## config.mk

```make
export PLATFORM = ihp-sg13g2
export DESIGN_NAME = mannix_mem_read_arb
export DESIGN_NICKNAME = d
export VERILOG_FILES = /design/src/rtl/mannix_mem_read_arb.sv
export SDC_FILE = /design/constraint.sdc
export NUM_CORES = 1
export LEC_CHECK = 0
export ABC_AREA = 1
export ABC_CLOCK_PERIOD_IN_PS = 8740
export BUFFER_PORTS_ARGS = -buffer_cell sg13g2_buf_2
export CAP_MARGIN = 20
export CORE_MARGIN = 22
export CORE_UTILIZATION = 30
export DETAILED_ROUTE_END_ITERATION = 16
export GPL_ROUTABILITY_DRIVEN = 0
export PLACE_DENSITY = 0.6
export REMOVE_ABC_BUFFERS = 1
export SETUP_SLACK_MARGIN = 0.1
export SLEW_MARGIN = 20
export SYNTH_ARGS = -nofsm -noshare
export SYNTH_HDL_FRONTEND = slang
export SYNTH_SLANG_ARGS = --single-unit
export TNS_END_PERCENT = 30
```

## constraint.sdc

```tcl
create_clock -name clk -period 8.74 [get_ports clk]
set_clock_uncertainty 0.1 [all_clocks]
set_input_delay 1.748 -clock clk [delete_from_list [all_inputs] [get_ports clk]]
set_output_delay 1.748 -clock clk [all_outputs]
set_load 0.005 [all_outputs]
```

## src/rtl/mannix_mem_read_arb.sv

```systemverilog
// mannix_mem_read_arb: read-port arbiter and burst sequencer for the mannix
// memory farm. Masked-priority then round-robin selection, grant locked for a
// whole burst, one address per accepted beat, in-order data routed back to the
// burst owner.
// Optional build macro: MANNIX_ARB_STARVE_EN adds per-client wait counters,
// a starvation override in arbitration and the starve_flag output.

`ifdef MANNIX_ARB_STARVE_EN
// Per-client wait counter; saturates at 255, which marks the client starving.
module mannix_arb_starve_lane (
    input  logic clk,
    input  logic rst,
    input  logic req,
    input  logic gnt,
    output logic starving
);
    logic [7:0] wait_cnt;

    // count cycles spent requesting without being granted
    always_ff @(posedge clk) begin
        if (rst)                           wait_cnt <= '0;
        else if (gnt)                      wait_cnt <= '0;
        else if (req && wait_cnt != 8'hFF) wait_cnt <= wait_cnt + 8'd1;
    end

    assign starving = req && (wait_cnt == 8'hFF);
endmodule
`endif

module mannix_mem_read_arb #(
    parameter int NUM_CLIENTS     = 5,
    parameter int ADDR_W          = 32,
    parameter int DATA_W          = 32,
    parameter int LEN_W           = 8,
    parameter int MAX_OUTSTANDING = 4
) (
    input  logic                          clk,
    input  logic                          rst,
    input  logic [NUM_CLIENTS-1:0]        client_priority,
    input  logic [NUM_CLIENTS-1:0]        cl_req,
    input  logic [NUM_CLIENTS*ADDR_W-1:0] cl_addr,
    input  logic [NUM_CLIENTS*LEN_W-1:0]  cl_len,
    output logic [NUM_CLIENTS-1:0]        cl_gnt,
    output logic [NUM_CLIENTS-1:0]        cl_rvalid,
    output logic                          cl_rlast,
    output logic [DATA_W-1:0]             cl_rdata,
    output logic                          mem_req,
    output logic [ADDR_W-1:0]             mem_addr,
    input  logic                          mem_ready,
    input  logic                          mem_rvalid,
    input  logic [DATA_W-1:0]             mem_rdata,
    output logic                          busy
`ifdef MANNIX_ARB_STARVE_EN
    ,
    output logic                          starve_flag
`endif
);
    localparam int CW = (NUM_CLIENTS > 1) ? $clog2(NUM_CLIENTS) : 1;
    localparam int OW = $clog2(MAX_OUTSTANDING + 1);
    localparam int BW = LEN_W + 1;

    typedef enum logic [1:0] {IDLE, BURST, DRAIN} state_t;

    state_t                                 state, state_nxt;
    logic [NUM_CLIENTS-1:0][ADDR_W-1:0]     addr_arr;
    logic [NUM_CLIENTS-1:0][LEN_W-1:0]      len_arr;
    logic [NUM_CLIENTS-1:0]                 hi_req, elig, gnt_nxt;
    logic [CW-1:0]                          rr_ptr, owner, win, cand;
    logic [CW:0]                            sum;
    logic                                   win_found;
    logic [BW-1:0]                          beats, issued, returned;
    logic [OW-1:0]                          outstanding;
    logic                                   accept, ret;

    assign addr_arr = cl_addr;
    assign len_arr  = cl_len;

`ifdef MANNIX_ARB_STARVE_EN
    logic [NUM_CLIENTS-1:0] starving;
    logic                   starve_hit;

    for (genvar g = 0; g < NUM_CLIENTS; g++) begin : g_starve
        mannix_arb_starve_lane u_lane (
            .clk      (clk),
            .rst      (rst),
            .req      (cl_req[g]),
            .gnt      (gnt_nxt[g]),
            .starving (starving[g])
        );
    end
`endif

    // winner select: high-priority class if any, then first at/after rr_ptr
    always_comb begin
        hi_req    = cl_req & client_priority;
        elig      = (hi_req != '0) ? hi_req : cl_req;
        win       = '0;
        win_found = 1'b0;
        sum       = '0;
        cand      = '0;
        for (int k = 0; k < NUM_CLIENTS; k++) begin
            sum = {1'b0, rr_ptr} + (CW+1)'(k);
            if (sum >= (CW+1)'(NUM_CLIENTS)) sum = sum - (CW+1)'(NUM_CLIENTS);
            cand = sum[CW-1:0];
            if (!win_found && elig[cand]) begin
                win       = cand;
                win_found = 1'b1;
            end
        end
`ifdef MANNIX_ARB_STARVE_EN
        // a starving client beats both mask and rotation; lowest index first
        starve_hit = 1'b0;
        if (starving != '0) begin
            for (int k = NUM_CLIENTS - 1; k >= 0; k--)
                if (starving[CW'(k)]) win = CW'(k);
            win_found  = 1'b1;
            starve_hit = 1'b1;
        end
`endif
    end

    // address issue is allowed only under the in-flight cap
    assign mem_req = (state == BURST) && (issued < beats) &&
                     (outstanding < OW'(MAX_OUTSTANDING));
    assign accept  = mem_req && mem_ready;
    // returns outside a burst are protocol errors and are dropped
    assign ret     = mem_rvalid && (state != IDLE);
    assign busy    = (state != IDLE);

    // state register
    always_ff @(posedge clk) begin
        if (rst) state <= IDLE;
        else     state <= state_nxt;
    end

    // next state and grant decode
    always_comb begin
        state_nxt = state;
        gnt_nxt   = '0;
        case (state)
            IDLE: begin
                if (win_found) begin
                    state_nxt    = BURST;
                    gnt_nxt[win] = 1'b1;
                end
            end
            BURST: if (accept && issued == beats - 1'b1)  state_nxt = DRAIN;
            DRAIN: if (ret && returned == beats - 1'b1)   state_nxt = IDLE;
            default: state_nxt = IDLE;
        endcase
    end

    // burst datapath, counters and registered return path
    always_ff @(posedge clk) begin
        if (rst) begin
            cl_gnt      <= '0;
            cl_rvalid   <= '0;
            cl_rlast    <= 1'b0;
            cl_rdata    <= '0;
            mem_addr    <= '0;
            rr_ptr      <= '0;
            owner       <= '0;
            beats       <= '0;
            issued      <= '0;
            returned    <= '0;
            outstanding <= '0;
        end else begin
            cl_gnt    <= gnt_nxt;
            cl_rvalid <= '0;
            cl_rlast  <= 1'b0;
            if (state == IDLE && win_found) begin
                mem_addr <= addr_arr[win];
                beats    <= {1'b0, len_arr[win]} + 1'b1;
                owner    <= win;
                rr_ptr   <= (win == CW'(NUM_CLIENTS - 1)) ? '0 : win + 1'b1;
                issued   <= '0;
                returned <= '0;
            end
            if (accept) begin
                mem_addr <= mem_addr + 1'b1;
                issued   <= issued + 1'b1;
            end
            if (ret) begin
                cl_rvalid[owner] <= 1'b1;
                cl_rdata         <= mem_rdata;
                cl_rlast         <= (returned == beats - 1'b1);
                returned         <= returned + 1'b1;
            end
            case ({accept, ret})
                2'b10:   outstanding <= outstanding + 1'b1;
                2'b01:   outstanding <= outstanding - 1'b1;
                default: outstanding <= outstanding;
            endcase
        end
    end

`ifdef MANNIX_ARB_STARVE_EN
    // pulse alongside a grant that came from the starvation override
    always_ff @(posedge clk) begin
        if (rst) starve_flag <= 1'b0;
        else     starve_flag <= starve_hit && (state == IDLE);
    end
`endif
endmodule

```

**After elaboration in Yosys (flattened, before gate mapping)**

Index checks and enable logic that the tools add are counted.
W data, S select, Z words.

- Flip-flop bits (word level): 113
- Bits of input ports: 246
- Output and inout bits: 77

- Add/subtract/negate cells: 17
- $lt $le $gt $ge: 16
- Equality and inequality tests: 10
- Mux-type cells: 45
- Bitwise operators: 4
- Reductions and logical operators: 26

Operators with widths:

| kind | count |
|---|---|
| $bmux W32 S3 | 1 |
| $mux W32 | 3 |
| $mux W3 | 11 |
| $add A32 B1 Y32 const B | 1 |
| $lt A3 B4 Y1 const B | 7 |
| $mux W9 | 3 |
| $bmux W8 S3 | 1 |
| $add A9 B1 Y9 const B | 2 |
| $eq A9 B9 Y1 | 2 |
| $ge A4 B3 Y1 const B | 4 |
| $bmux W1 S3 | 5 |
| $sub A3 B3 Y3 const B | 5 |
| $logic_and A1 B1 Y1 | 13 |
| $mux W1 | 12 |
| $add A8 B1 Y9 const B | 1 |
| $lt A9 B9 Y1 | 1 |
| $sub A9 B1 Y9 const B | 1 |
| $add A3 B2 Y4 const B | 2 |
| $mux W8 | 1 |
| $reduce_bool A2 Y1 | 4 |
| $add A3 B1 Y3 const B | 2 |
| $demux W1 S3 | 2 |
| $ge A3 B1 Y1 const B | 2 |
| $mux W2 | 3 |
| other kinds (21) | 29 |

**Depth between registers and ports, before layout**

- Word-level depth: 22
- Gate-level depth with buffers: 31
- Gate-level depth less buffers: 29

**Least setup slack after synthesis**

OpenSTA, ideal clock, no wires.

- Path type: input to register
- Start: in client_priority[3]
- End: reg beats[7]
- Library setup time: 126 ps
- Arrival: 3787 ps
- Data required time: 8514 ps
- Setup slack: 4727 ps
- Cell stages on the path: 27
- Path buffers: 2
- Cells stage by stage: nand2_1 nand2_1 nor2b_2 nand3_1 buf_1 nand3_1 nand3_1 nand2_2 nand2_1 nand2_2 nor2_2 nand2_1 nor2_2 nand3_1 nand2_1 buf_8 nand2_2 nor2b_1 nor2_1 nand2_1 nand2b_1 nor2_2 nand3_1 nor3_2 nand3_1 nand2_1 a21oi_1

- Cells in the longest elaborated chain, start to end: 21

RTL lines:

| what | line | source |
|---|---|---|
| start: declaration | 39 | `input logic [NUM_CLIENTS-1:0] client_priority,` |
| $and A5 B5 Y5 (*) | 95 | `hi_req = cl_req & client_priority;` |
| $reduce_bool A5 Y1 | 96 | `elig = (hi_req != '0) ? hi_req : cl_req;` |
| $mux W5 (*) | 96 |  |
| $bmux W1 S3 | 105 | `if (!win_found && elig[cand]) begin` |
| $mux W1 (implied by the code) | 105 |  |
| $mux W1 | 105 |  |
| $logic_not A1 Y1 | 105 |  |
| $logic_and A1 B1 Y1 | 105 |  |
| (+5 left out) | n/a |  |
| $logic_and A1 B1 Y1 | 105 |  |
| $mux W1 | 105 |  |
| $logic_not A1 Y1 | 105 |  |
| $logic_and A1 B1 Y1 | 105 |  |
| $mux W3 | 105 |  |
| $bmux W8 S3 | 173 | `beats <= {1'b0, len_arr[win]} + 1'b1;` |
| $mux W8 (implied by the code) | 173 |  |
| $add A8 B1 Y9 | 173 |  |
| end signal: assignment | 173 |  |
| end: declaration | 71 | `logic [BW-1:0] beats, issued, returned;` |

Every way passes the cells marked *; elsewhere a longest branch is shown, timed or not. The select of a mux whose other input is x is not followed.
A chain may end at the register's enable or synchronous reset.

**Worst setup path after layout**

- Start: in cl_req[3]
- End: reg mem_addr[24]

- Cells in the longest elaborated chain, start to end: 22

RTL lines:

| what | line | source |
|---|---|---|
| start: declaration | 40 | `input logic [NUM_CLIENTS-1:0] cl_req,` |
| $and A5 B5 Y5 | 95 |  |
| $reduce_bool A5 Y1 | 96 |  |
| $mux W5 (*) | 96 |  |
| $bmux W1 S3 | 105 |  |
| $mux W1 (implied by the code) | 105 |  |
| $mux W1 | 105 |  |
| $logic_not A1 Y1 | 105 |  |
| $logic_and A1 B1 Y1 | 105 |  |
| (+6 left out) | n/a |  |
| $mux W1 | 105 |  |
| $logic_not A1 Y1 | 105 |  |
| $logic_and A1 B1 Y1 | 105 |  |
| $mux W3 | 105 |  |
| $bmux W32 S3 | 172 | `mem_addr <= addr_arr[win];` |
| $mux W32 (implied by the code) | 172 |  |
| $mux W32 | 171 | `if (state == IDLE && win_found) begin` |
| $mux W32 | 179 | `if (accept) begin` |
| end signal: assignment | 172 |  |
| end signal: assignment | 180 | `mem_addr <= mem_addr + 1'b1;` |
| end: declaration | 48 | `output logic [ADDR_W-1:0] mem_addr,` |

Marks and branches as above.

==> summary.md <==
| Metric | Value |
|---|---|
| Post-route setup slack | 4.16 ns |
| Crit Path Category | primary input to flip-flop |
| Most frequent cells in the layout | 322 x buf_2, 159 x inv_1, 151 x o21ai_1, 143 x a21oi_1, 119 x nor2_1 |
| Number of diodes | 0 |
| DR pass1 iterations | 4 |
| First-pass GRT wire length | 68,300 µm |
| Initial cell density of the core | 0.303 |
| Max-fanout violation count | 1 |
| Avg Inst Size Synth | 12.7 µm² |
| Metal2 Routed Length | 25,300 µm |
| Clock root cell | buf_8 |
| HPWL Detailed | 38,700 µm |
| Hold Startpoint | returned[5]$_SDFFE_PP0P_ |
| Critical R2R Capture | mem_addr[24]$_SDFFE_PP0P_ |
| Die area | 70,200 µm² |
| Setup TNS Final | 0 ns |
| Total number of vias | 9,415 |
| Worst Path Max Fanout | 8 |
| Max clock buf depth | 3 |
| Critical R2R Launch | rr_ptr[2]$_SDFFE_PP0P_ |
| Number of antenna-violating nets in the routed design | 0 |
| Residual DRC count | 0 |
| # IOs | 323 |
| Vias per Instance | 5.64 |
| Hold EP | returned[5]$_SDFFE_PP0P_ |
| Synth warn | 1 |
| Setup violators final | 0 |
| Clock Pin Slew Worst Setup and Hold Paths | 0.03 ns |
| Max layer used | Metal5 |
| Metal4 wire length | 1760 µm |
| R2r setup slk | 5.18 ns |
| Hold Fails Final Rpt | 0 |
| Main synth FF type | dfrbpq_1 |
| Worst-Skew Late Latency | 0.37 ns |
| H-tree lvl count | 5 |
| Initial antenna violation count | 0 |
| CP Launch Type | primary input |
| Tap Cells | 0 |
| Number of global-route vias before repair | 9,605 |
| WP data arrival | 4.70 ns |
| Grt total ovfl | 0 |
| Final Max Slew Viols | 0 |
| Postcts setup bufs | 0 |
| Core area | 48,400 µm² |
| Worst slew pin tran | 0.431 ns |
| Input/output buffers | 322 |
| Hold Buf Count CTS | 0 |
| Register area share after synthesis | 0.378 |
| CP endpoint kind | flip-flop |
| Area Growth Syn to Fin | 36.7% |
| Max Fclk | 219 MHz |
| Post-DR wirelength/cell | 27.6 µm |
| CTS tree | done |
| DIE WIDTH | 265 µm |
| Hold WS | 0.199 ns |
| Seq cells post-synth | 113 |
| Unrepaired setup endpoints after global routing | no |
| Failing checks | fanout limit |
| Synth Instances | 1,150 |
| Req. time, crit path | 8.86 ns |
| Slew HR | 0.828 |
| Rows | 58 |
| Synth Cell Area | 14,700 µm² |
| Nets | 1,902 |
| Num CTS Buffers | 49 |
| Period minus WS final | 4.58 ns |
| Worst hold-check path type | flip-flop to flip-flop |
| Crit path from | cl_req[3] |
| Hold Path Cell Cnt | 2 |
| Commonest non-fill, non-tap cell in the layout | buf_2 |
| Total GRT Usage | 0.0858 |
| Layout cell share with drive strength beyond 1 | 0.244 |
| Die Y-Extent | 265 µm |
| Largest net degree at the start of global routing | 17 |
| Drt initial violations | 456 |
| WL Metal3 | 19,000 µm |
| Placement Setup Slack | 3.85 ns |
| Resized Gates After CTS | 0 |
| Reg2reg path depth | 25 |
| Final Cycle Share | 0.524 |
| Netlist cell types | 35 |
| Max_cap viols | 0 |
| CTS Sinks | 113 |
| DRT Wirelength | 46,100 µm |
| Outcome | finished, violations left |
## logic make-up (layout without fill, tap and decap cells)
family,count (synthesis),in the layout,share of synthesized area
AO/OA/AOI/OAI,390,390,0.262
other,1,113,0.000495
XOR/XNOR,41,41,0.0406
flip-flops,113,113,0.378
buffers and inverters,217,624,0.0963
AND/OR/NAND/NOR,388,388,0.223
## state kept, by name, indices dropped and copies added (netlist names)
name and flops:
cl_rvalid 5, issued 9, rr_ptr 3, owner 3, state 2, mem_addr 32, returned 9, cl_rdata 32
cl_rlast 1, cl_gnt 5, outstanding 3, beats 9
## worst max path at each step
| stage | end | slack (ns) | cells after the start |
|---|---|---|---|
| 6_report | mem_addr[24]$_SDFFE_PP0P_ | 4.16 | 26 |
| 5_1_grt | mem_addr[13]$_SDFFE_PP0P_ | 3.82 | 26 |
| 4_1_cts | mem_addr[24]$_SDFFE_PP0P_ | 4.24 | 26 |
| 3_5_place_dp | mem_addr[24]$_SDFFE_PP0P_ | 3.85 | 26 |
| 3_3_place_gp | mem_addr[24]$_SDFFE_PP0P_ | 3.95 | 26 |
| 2_1_floorplan | mem_addr[18]$_SDFFE_PP0P_ | 3.68 | 19 |
## worst max-delay path, stage by stage
cell and delay [ns]:
buf_2 0.06, nand2_1 0.10, nand2_1 0.08, nor2b_2 0.10, nand3_1 0.20, nand3_1 0.08, nand3_1 0.14, nand2_2 0.06
nand2_1 0.06, nand2_2 0.04, nor2_2 0.07, nand2_1 0.04, nor2b_1 0.04, nor2_1 0.05, nand2_1 0.06, nor2_1 0.33
nand2_2 0.22, inv_2 0.06, buf_1 0.17, buf_1 0.18, buf_1 0.19, buf_1 0.20, a22oi_1 0.09, a221oi_1 0.14
nor2_1 0.06, a221oi_1 0.13
## final cells by class
| cell class | count | area (µm²) |
|---|---|---|
| Fill cell | 3190 | 28400 |
| Multi-Input combinational cell | 819 | 7700 |
| Sequential cell | 113 | 5540 |
| Timing Repair Buffer | 412 | 3570 |
| Clock buffer | 49 | 1500 |
| Inverter | 148 | 820 |
| Tie cell | 113 | 820 |
| Clock inverter | 15 | 81.6 |
## routing by layer
| metal | track usage | vias to the layer above |
|---|---|---|
| Metal1 | - | 4891 |
| Metal2 | 0.222 | 4290 |
| Metal3 | 0.130 | 230 |
| Metal4 | 0.00169 | 4 |
| Metal5 | 0 | - |
## cell usage after synthesis, types with 2 or more instances
master	number	area share
nor2_2	10	0.0074
a221oi_1	26	0.026
nor3_1	18	0.011
inv_4	2	0.0015
nor2b_2	3	0.0026
a22oi_1	49	0.036
xnor2_1	31	0.031
buf_1	62	0.031
nor2_1	119	0.059
nor4_2	3	0.0045
buf_8	5	0.0080
nor4_1	5	0.0037
nand3_1	62	0.038
nand4_1	4	0.0030
o21ai_1	151	0.093
nand2b_1	19	0.012
nor3_2	2	0.0022
nand3b_1	5	0.0043
nand2_2	12	0.0089
nor2b_1	17	0.011
xor2_1	10	0.0099
nand2_1	105	0.052
dfrbpq_1	113	0.38
a21o_1	20	0.017
a21oi_1	143	0.089
inv_1	144	0.053
inv_2	2	0.00099
## through the flow
step           std cells  area [µm²]  utilization
6_report            1669       20000        0.414
5_1_grt             1669       20000        0.414
4_1_cts             1669       20000        0.414
3_5_place_dp        1605       18500        0.381
3_3_place_gp        1605       18500        0.381
2_1_floorplan       1193       14900            -
Power is not shown: default switching activity piles up to over one toggle a cycle in this logic, so the estimate is an artifact.
